[src/rtl/recip_pkg.sv]
// Shared defaults and FSM encoding for the reciprocal-engine scheduler.
package recip_pkg;

   localparam int ARG_BIT_WIDTH = 32;
   localparam int PRECISION     = 64;

   typedef enum logic [1:0] {
      ST_IDLE,
      ST_LAUNCH,
      ST_WAIT,
      ST_RESP
   } state_t;

endpackage

[src/rtl/recip_scheduler_rr_arbiter.sv]
// Round-robin arbiter: one-hot grant starting after the last accepted index.
module rr_arbiter #(
   parameter int N  = 4,
   parameter int IW = 2
) (
   input  logic          clk,
   input  logic          rst_n,
   input  logic [N-1:0]  req,
   input  logic          accept,
   output logic [N-1:0]  grant,
   output logic [IW-1:0] grant_idx
);

   logic [IW-1:0] ptr;
   logic [IW:0]   sum;

   // Scan from the farthest offset down so the closest requester to ptr wins.
   always_comb begin
      grant     = '0;
      grant_idx = '0;
      sum       = '0;
      for (int k = N - 1; k >= 0; k--) begin
         sum = {1'b0, ptr} + (IW + 1)'(k);
         if (sum >= (IW + 1)'(N)) sum = sum - (IW + 1)'(N);
         if (req[sum[IW-1:0]]) begin
            grant              = '0;
            grant[sum[IW-1:0]] = 1'b1;
            grant_idx          = sum[IW-1:0];
         end
      end
   end

   // Pointer only moves on a completed transfer, so a withdrawn request costs nothing.
   always_ff @(posedge clk or negedge rst_n) begin
      if (!rst_n)      ptr <= '0;
      else if (accept) ptr <= (grant_idx == IW'(N - 1)) ? '0 : grant_idx + 1'b1;
   end

endmodule

[src/rtl/recip_scheduler.sv]
// Shares one multi-cycle reciprocal engine among NUM_REQ requesters, one op at a time,
// with divide-by-zero bypass, stale-done masking and a WAIT watchdog.
module recip_scheduler #(
   parameter int NUM_REQ       = 4,
   parameter int ARG_BIT_WIDTH = recip_pkg::ARG_BIT_WIDTH,
   parameter int PRECISION     = recip_pkg::PRECISION,
   parameter int TIMEOUT       = 2 * PRECISION + 8
) (
   input  logic                             clk,
   input  logic                             rst_n,
   input  logic [NUM_REQ-1:0]               req_valid,
   input  logic [NUM_REQ*ARG_BIT_WIDTH-1:0] req_arg,
   output logic [NUM_REQ-1:0]               req_ready,
   output logic                             rsp_valid,
   input  logic                             rsp_ready,
   output logic [$clog2(NUM_REQ)-1:0]       rsp_id,
   output logic [PRECISION-1:0]             rsp_result,
   output logic                             rsp_dvz,
   output logic                             rsp_timeout,
   output logic                             eng_start,
   output logic [ARG_BIT_WIDTH-1:0]         eng_arg,
   input  logic                             eng_done,
   input  logic [PRECISION-1:0]             eng_result
);

   import recip_pkg::*;

   localparam int ID_W = $clog2(NUM_REQ);
   localparam int CW   = $clog2(TIMEOUT + 1);

   state_t                                  state, state_nxt;
   logic                                    run;
   logic [NUM_REQ-1:0][ARG_BIT_WIDTH-1:0]   args;
   logic [NUM_REQ-1:0]                      grant;
   logic [ID_W-1:0]                         grant_idx;
   logic [ARG_BIT_WIDTH-1:0]                sel_arg;
   logic                                    accept;
   logic                                    seen_low;
   logic                                    done_ok;
   logic [CW-1:0]                           wdog;
   logic                                    wdog_hit;

   assign args     = req_arg;
   assign sel_arg  = args[grant_idx];
   // run keeps req_ready low while rst_n is asserted even if requesters are valid.
   assign req_ready = (run && state == ST_IDLE) ? grant : '0;
   assign accept    = |(req_valid & req_ready);
   assign done_ok   = seen_low & eng_done;
   assign wdog_hit  = (wdog == CW'(TIMEOUT - 1));
   assign eng_start = (state == ST_LAUNCH);
   assign rsp_valid = (state == ST_RESP);

   rr_arbiter #(
      .N  (NUM_REQ),
      .IW (ID_W)
   ) u_arb (
      .clk       (clk),
      .rst_n     (rst_n),
      .req       (req_valid),
      .accept    (accept),
      .grant     (grant),
      .grant_idx (grant_idx)
   );

   always_ff @(posedge clk or negedge rst_n) begin
      if (!rst_n) begin
         state <= ST_IDLE;
         run   <= 1'b0;
      end else begin
         state <= state_nxt;
         run   <= 1'b1;
      end
   end

   always_comb begin
      state_nxt = state;
      unique case (state)
         ST_IDLE:   if (accept) state_nxt = (sel_arg == '0) ? ST_RESP : ST_LAUNCH;
         ST_LAUNCH: state_nxt = ST_WAIT;
         ST_WAIT:   if (done_ok || wdog_hit) state_nxt = ST_RESP;
         ST_RESP:   if (rsp_ready) state_nxt = ST_IDLE;
         default:   state_nxt = ST_IDLE;
      endcase
   end

   // A done level left over from the previous op only counts after it has been seen low.
   always_ff @(posedge clk or negedge rst_n) begin
      if (!rst_n) begin
         eng_arg     <= '0;
         rsp_id      <= '0;
         rsp_result  <= '0;
         rsp_dvz     <= 1'b0;
         rsp_timeout <= 1'b0;
         seen_low    <= 1'b0;
         wdog        <= '0;
      end else begin
         if (accept) begin
            eng_arg     <= sel_arg;
            rsp_id      <= grant_idx;
            rsp_dvz     <= (sel_arg == '0);
            rsp_timeout <= 1'b0;
            rsp_result  <= '0;
         end
         if (state == ST_LAUNCH) begin
            seen_low <= 1'b0;
            wdog     <= '0;
         end
         if (state == ST_WAIT) begin
            if (!eng_done) seen_low <= 1'b1;
            wdog <= wdog + CW'(1);
            if (done_ok)       rsp_result  <= eng_result;
            else if (wdog_hit) rsp_timeout <= 1'b1;
         end
      end
   end

endmodule

[config.mk]
export PLATFORM = asap7
export DESIGN_NAME = recip_scheduler
export DESIGN_NICKNAME = d
export VERILOG_FILES = /design/src/rtl/recip_pkg.sv /design/src/rtl/recip_scheduler_rr_arbiter.sv /design/src/rtl/recip_scheduler.sv
export SDC_FILE = /design/constraint.sdc
export NUM_CORES = 1
export LEC_CHECK = 0
export BUFFER_PORTS_ARGS = -buffer_cell BUFx4_ASAP7_75t_R
export CAP_MARGIN = 10
export CELL_PAD_IN_SITES_DETAIL_PLACEMENT = 0
export CELL_PAD_IN_SITES_GLOBAL_PLACEMENT = 1
export CORE_ASPECT_RATIO = 0.75
export CORE_MARGIN = 1.5
export CORE_UTILIZATION = 30
export CORNER = TC
export CTS_CLUSTER_SIZE = 24
export DETAILED_ROUTE_END_ITERATION = 8
export HOLD_SLACK_MARGIN = 15.0
export PLACE_DENSITY = 0.76
export SETUP_SLACK_MARGIN = 15.0
export SYNTH_ARGS = -nofsm -noshare
export SYNTH_HDL_FRONTEND = slang
export SYNTH_HIERARCHICAL = 1
export SYNTH_MINIMUM_KEEP_SIZE = 0
export SYNTH_SLANG_ARGS = --single-unit
export TNS_END_PERCENT = 1
[constraint.sdc]
# times in ps, capacitances in fF
create_clock -name clk -period 400 [get_ports clk]
set_input_delay 20 -clock clk [delete_from_list [all_inputs] [get_ports clk]]
set_output_delay 20 -clock clk [all_outputs]
set_load 2 [all_outputs]
==> reports/results.ini, run 1 <==
[worst_setup_path]
r2r_slack_ps=18
rr_worst_depth=11
end_kind=flop
required_ps=464
startpoint_type=flop
path_max_fanout=10
r2r_start=u_arb/ptr[0]$_DFFE_PN0P_
path_class=reg2reg
r2r-end=state[1]$_DFFE_PN0P_
worstPathArrival_ps=446

[run_status]
status=finished clean

[die]
start_util=0.306
rows=58
die_area_um2=458
num_io_pins=306
coreArea_um2=331
die_h_um=18.9
die-width_um=24.2

[cts]
clkSinkCount=114
numCtsBuffers=17
cts-root-buf=BUFx4
clkSlewWorstSetupHoldPaths_ps=15
cts_tree=done
cts-htree-levels=4
worstSkewPairLatency_ps=85
cts_buffer_depth=2

[routing]
num_vias=10886
vias_per_cell=6.17
m2_length_um=1270
routedWlPerCell_um=2.08
drt-initial-drc-count=192
dr_wl_m3_um=1610
first_pass_iters=4
drcViolationCount=0
antenna_left=0
dr_wl_m4_um=557
wirelength_um=3670

[cells_and_area]
n_fill_cell=1516
layout_commonest_cell=BUFx2
num_antenna_cells=0
utilization=0.548
syn_to_final_growth_pct=79.2
final-seq-area_um2=43.2
nets=1836
final_cell_mix=BUFx2 (431), BUFx4 (309), INVx1 (184)
multi_input_comb_area_um2=45.7
drive_gt1_frac=0.611

[timing]
final_hold_viol_count=0
setup_tns_ps=0
skew_ps=5.76
min_period_ps=382
setup_viol=0
grt_setup_unrepaired=true
slew_violations=0
relSlewSlack=0.425
fmax_mhz=2620
tightest_slew_ps=184
finalCritPeriodShare=0.955

[synth]
synth_seq_cells=114
synth_area_leaders=DFFASRHQNx1 (43%), OAI21x1 (11%), INVx1 (7.9%)
yosys.area.top_type_share=0.426
ys_seq_area_frac=0.426
synth_async_sr_flop_share=1.00
ys.flop_type=DFFASRHQNx1
yosysWarnings=33
syn_area_per_cell_um2=0.131
netlist.top_cell.by_area=DFFASRHQNx1
syn_inst=775
syn-cell-area_um2=101
synthDistinctLibCells=33

[placement]
place_hpwl_um=2370
io_buffer_count=305
gp_congestion=0.553

[hold_path]
min_from=req_arg[67]
min-delay-path-class=in2reg
min_to=eng_arg[3]$_DFFE_PN0P_
hold_depth=6

[power_and_ir_drop]
p_leak_nw=167
vdd_drop_max_mv=4.65
p_per_area_nw_per_um2=13100

[global_routing]
grt_pass1_vias=9257
grt_overflow_total=0
grt_pass1_wl_um=4940
grt_max_degree=77
track_usage=0.0841

[job]
timing.max_cap.violations=0

[flip-flops by register name, indices dropped and copies added (netlist names)]
register / count
u_arb/ptr: 2
state: 2
eng_arg: 32
wdog: 8
run: 1
seen_low: 1
rsp_id: 2
rsp_timeout: 1
rsp_result: 64
rsp_dvz: 1
[through the flow]
stage                     power [mW]  instance area [µm²]  worst slack, ps  cells  hold WS (ps)
after CTS                       2.22                  164             17.6   1582         -2.98
after global routing            2.46                  182             6.69   1765          14.6
after global placement          1.71                  139             16.4   1280          54.7
final                           2.38                  182             17.9   1765          17.7
after detailed placement        1.71                  139             11.4   1280          54.8
after floorplan                 1.36                  107             15.1    888         -1.16
[layout make-up]
type                    instances  area share
tie cells                     115      0.0277
multi-input cells             419       0.251
flip-flops and latches        114       0.238
clock buffers                  20      0.0210
well taps                     116      0.0186
repair buffers                781       0.390
clock inverters                12     0.00779
inverters                     188      0.0458
[synthesized netlist by cell type (2+ instances only)]
master and instances:
NOR2x1 7, AO21x1 15, INVx1 184, BUFx3 9
AND4x1 6, AO22x1 4, AND2x2 10, INVx2 3
BUFx6f 5, NAND2x1 70, BUFx12f 6, OA22x2 18
OAI21x1 98, TIEHIx1 2, AO32x1 3, OR3x1 35
AND3x1 7, BUFx2 32, DFFASRHQNx1 114, OA21x2 69
OA211x2 66
[power breakdown]
group	total (mW)	switching (mW)	internal (mW)
registers	0.572	0.104	0.468
logic	1.42	0.619	0.801
clock network	0.383	0.169	0.213
[cell families (layout without fill, tap and decap cells)]
logic type	after synthesis	after routing	synth area share
AO/OA/AOI/OAI	278	278	0.312
buffers and inverters	240	1001	0.135
AND/OR/NAND/NOR	139	139	0.122
flip-flops	114	114	0.426
other	2	115	0.000863
XOR/XNOR	2	2	0.00331
[worst max-delay path, cell delays in order, from the launching register on]
cell and delay (ps):
DFFASRHQNx1 61, BUFx3 27, AO21x1 23, OA22x2 33, BUFx12f 24, BUFx6f 27
NAND2x1 14, OA211x2 29, OA22x2 23, AND4x1 30, AND4x1 38, OA21x2 26
[how the worst max path moves through the flow]
stage,startpoint,to,slack [ps],cells after the start
6_report,u_arb/ptr[0]$_DFFE_PN0P_,state[1]$_DFFE_PN0P_,18,11
5_1_grt,u_arb/ptr[1]$_DFFE_PN0P_,rsp_result[19]$_DFF_PN0_,7,12
4_1_cts,u_arb/ptr[1]$_DFFE_PN0P_,eng_arg[21]$_DFFE_PN0P_,18,13
3_5_place_dp,u_arb/ptr[1]$_DFFE_PN0P_,state[1]$_DFFE_PN0P_,11,9
3_3_place_gp,u_arb/ptr[1]$_DFFE_PN0P_,state[1]$_DFFE_PN0P_,16,9
2_1_floorplan,u_arb/ptr[1]$_DFFE_PN0P_,u_arb/ptr[0]$_DFFE_PN0P_,15,12
[what timing repair did]
item / in CTS / in global routing
setup endpoints to repair: 2 / 55
gates cloned: 2 / 14
hold endpoints to repair: 176 / 83
pin swaps: 1 / 25
setup buffers: 3 / 3
hold buffers: 265 / 166
[routing by layer]
metal / vias up / part of all wire / track usage
M5: 2 / 0.062 / 0.0362
M7: - / 0 / 0
M1: 4139 / - / -
M4: 179 / 0.15 / 0.0489
M2: 5726 / 0.35 / 0.192
M3: 840 / 0.44 / 0.142
M6: 0 / 0 / 0
No activity file was read; power rests on OpenSTA's default activity.
==> run 2: changes to the inputs <==
ABC_AREA = 1   (was not set)
==> run 2 against run 1 <==
  * The flow now finishes with violations (setup timing)
  * Via count fell by 6.2%
  * Worst hold slack barely moved
  * Clock skew fell by 0.30 ps
  * Wire length fell by 4.3%
  * Non-clock buffer count fell by 174
  * Setup slack got worse by 77 ps
  * Critical path type unchanged
==> reports/results.ini, run 2 <==
[run_status]
status=finished, violations left
violations=setup timing

[cells_and_area]
fin_cells=1685
num_antenna_cells=0
drive_gt1_frac=0.445
top_regs=rsp_result x64, eng_arg x32, wdog x8
layout_commonest_cell=BUFx4
nets=1752
utilization=0.500
finish.instance_area_um2=176
final_cell_mix=BUFx4 (305), BUFx2 (204), NOR2x1 (150)
n_fill_cell=1781
largest_reg_flops=64
top_register=rsp_result
syn_to_final_growth_pct=64.8

[cts]
cts-htree-levels=4
clkSlewWorstSetupHoldPaths_ps=12
clkSinkCount=114
cts-root-buf=BUFx8
cts_tree=done
cts_buffer_depth=2
worstSkewPairLatency_ps=77
numCtsBuffers=17

[timing]
min_period_ps=459
setup_viol=106
tightest_slew_ps=209
slew_violations=0
relSlewSlack=0.348
finalCritPeriodShare=1.15
setup_tns_ps=-4101
grt_setup_unrepaired=true
fmax_mhz=2180
holdWs_ps=17.7
skew_ps=5.46
worst_slack_ps=-58.7
final_hold_viol_count=0

[worst_setup_path]
path_max_fanout=24
startpoint_type=flop
r2r_slack_ps=-59
rr_worst_depth=19
required_ps=454
r2r_start=u_arb/ptr[0]$_DFFE_PN0P_
cpMaxStageDelayCell=DFFASRHQNx1
crit_chain=BUFx6f -> BUFx3 -> AND2x2 -> OAI21x1 -> NAND2x1 -> OAI21x1 -> NOR2x1 -> NOR2x2 -> INVx5 -> BUFx24 -> NAND2x2 -> AOI21x1 -> NOR2x1 -> NAND2x1 -> NOR2x1 -> NAND2x1 -> NOR2x1 -> AOI21x1 -> OAI21x1
r2r-end=state[1]$_DFFE_PN0P_
cp_common_cell=NOR2x1
worstPathArrival_ps=513
path_class=reg2reg
cpPeakStageDelay_ps=59
end_kind=flop

[placement]
dp.cells=1443
placed_cell_area_um2=152
place_hpwl_um=2700
place_ws_ps=-60.3
io_buffer_count=305
gp_congestion=0.550

[routing]
drcViolationCount=0
dr_wl_m4_um=515
vias_per_cell=6.06
routedWlPerCell_um=2.08
m2_length_um=1340
wirelength_um=3510
dr_wl_m3_um=1500
antenna_left=0
num_vias=10211
drt-initial-drc-count=163
first_pass_iters=3

[global_routing]
grt_max_degree=65
grt_pass1_vias=9691
grt_pass1_wl_um=5320
m2_usage=0.200
grt_use_m3=0.158
grt_overflow_total=0
busiest_layer=M2
track_usage=0.0880
use_m4=0.0521

[hold_path]
hold_depth=6
min-delay-path-class=in2reg
min_to=eng_arg[28]$_DFFE_PN0P_
min_from=req_arg[60]

[die]
die_area_um2=479
coreArea_um2=352
rows=60
start_util=0.303
num_io_pins=306
die-width_um=24.8
die_h_um=19.3

[synth]
synthTopCellsByCount=NOR2x1 (150), INVx1 (138), DFFASRHQNx1 (114)
syn_inst=865
yosys.area.top_type_share=0.405
syn_area_per_cell_um2=0.123
ys.flop_type=DFFASRHQNx1
synth_seq_cells=114
synth_async_sr_flop_share=1.00
synthDistinctLibCells=31
syn-cell-area_um2=107
synth_most_common_cell=NOR2x1
synth_area_leaders=DFFASRHQNx1 (41%), NOR2x1 (12%), NAND2x1 (8.2%)
netlist.top_cell.by_area=DFFASRHQNx1
yosysWarnings=33
ys_seq_area_frac=0.405

[power_and_ir_drop]
p_comb_frac=0.707
vdd_drop_max_mv=7.02
p_per_area_nw_per_um2=20900
total_power_mw=3.68
seq_power_share=0.155
switching_share=0.439
clkPwrFrac=0.138
p_leak_nw=147
p_sw_mw=1.62
intPower_mw=2.06

[job]
timing.max_cap.violations=0

-- run 2: cell types whose count changed after synthesis, sizes merged, moves of 33 or more --
| cell | previous run | this run |
|---|---|---|
| AND3 | 7 | 73 |
| AO21 | 16 | 103 |
| AOI21 | 1 | 49 |
| INV | 188 | 146 |
| NAND2 | 70 | 103 |
| NOR2 | 7 | 156 |
| OA21 | 69 | 6 |
| OA211 | 66 | 0 |
| OAI21 | 98 | 41 |
| OR3 | 35 | 0 |
-- run 2: power groups by stage --
stage	clock [mW]	combinational [mW]	sequential [mW]
final	0.508	2.60	0.571
after detailed placement	0	2.51	0.577
after CTS	0.516	2.58	0.571
after floorplan	0	1.70	0.569
after global routing	0.527	2.73	0.578
after global placement	0	2.50	0.574
-- run 2: cells by family after synthesis --
logic type | count (synthesis) | synth area share
buf+inv | 198 | 0.105
flops | 114 | 0.405
other cells | 2 | 0.000820
xor+xnor | 1 | 0.00150
simple gates | 348 | 0.293
compound gates | 202 | 0.194
-- run 2: what timing repair did --
item,CTS,global route
endpoints found under the hold margin,156,0
cloned,0,0
setup buffers,3,3
setup endpoints to repair,108,108
pin swaps,3,4
hold buffers,204,0
-- run 2: worst max-delay path by stage --
| stage | cells past startpoint | start | slack [ps] | endpoint |
|---|---|---|---|---|
| after floorplan | 22 | u_arb/ptr[0]$_DFFE_PN0P_ | -61 | state[1]$_DFFE_PN0P_ |
| after global placement | 21 | u_arb/ptr[0]$_DFFE_PN0P_ | -54 | state[1]$_DFFE_PN0P_ |
| after detailed placement | 21 | u_arb/ptr[0]$_DFFE_PN0P_ | -60 | state[1]$_DFFE_PN0P_ |
| after CTS | 21 | u_arb/ptr[0]$_DFFE_PN0P_ | -52 | state[1]$_DFFE_PN0P_ |
| after global routing | 21 | u_arb/ptr[0]$_DFFE_PN0P_ | -74 | state[1]$_DFFE_PN0P_ |
| final | 19 | u_arb/ptr[0]$_DFFE_PN0P_ | -59 | state[1]$_DFFE_PN0P_ |
-- run 2: critical path: cells and delay by family (launching register included) --
family | cells | cell delay, ps
AO/OA/AOI/OAI | 5 | 74
buffers and inverters | 4 | 105
AND/OR/NAND/NOR | 10 | 179
flip-flops | 1 | 59
-- run 2: routing by layer --
| layer | share of wire | vias to the layer above |
|---|---|---|
| M1 | - | 3960 |
| M2 | 0.38 | 5390 |
| M3 | 0.43 | 713 |
| M4 | 0.15 | 148 |
| M5 | 0.043 | 0 |
| M6 | 0 | 0 |
| M7 | 0 | - |
-- run 2: cell type report --
| class | instances | area [µm²] | share of cell area |
|---|---|---|---|
| multi-input combinational | 551 | 52.9 | 0.301 |
| inverter | 146 | 6.68 | 0.0380 |
| timing repair buffer | 607 | 57.3 | 0.326 |
| sequential | 114 | 43.2 | 0.246 |
| clock buffer | 20 | 5.76 | 0.0328 |
| tap | 120 | 3.50 | 0.0199 |
| clock inverter | 12 | 1.41 | 0.00805 |
| tie | 115 | 5.03 | 0.0286 |
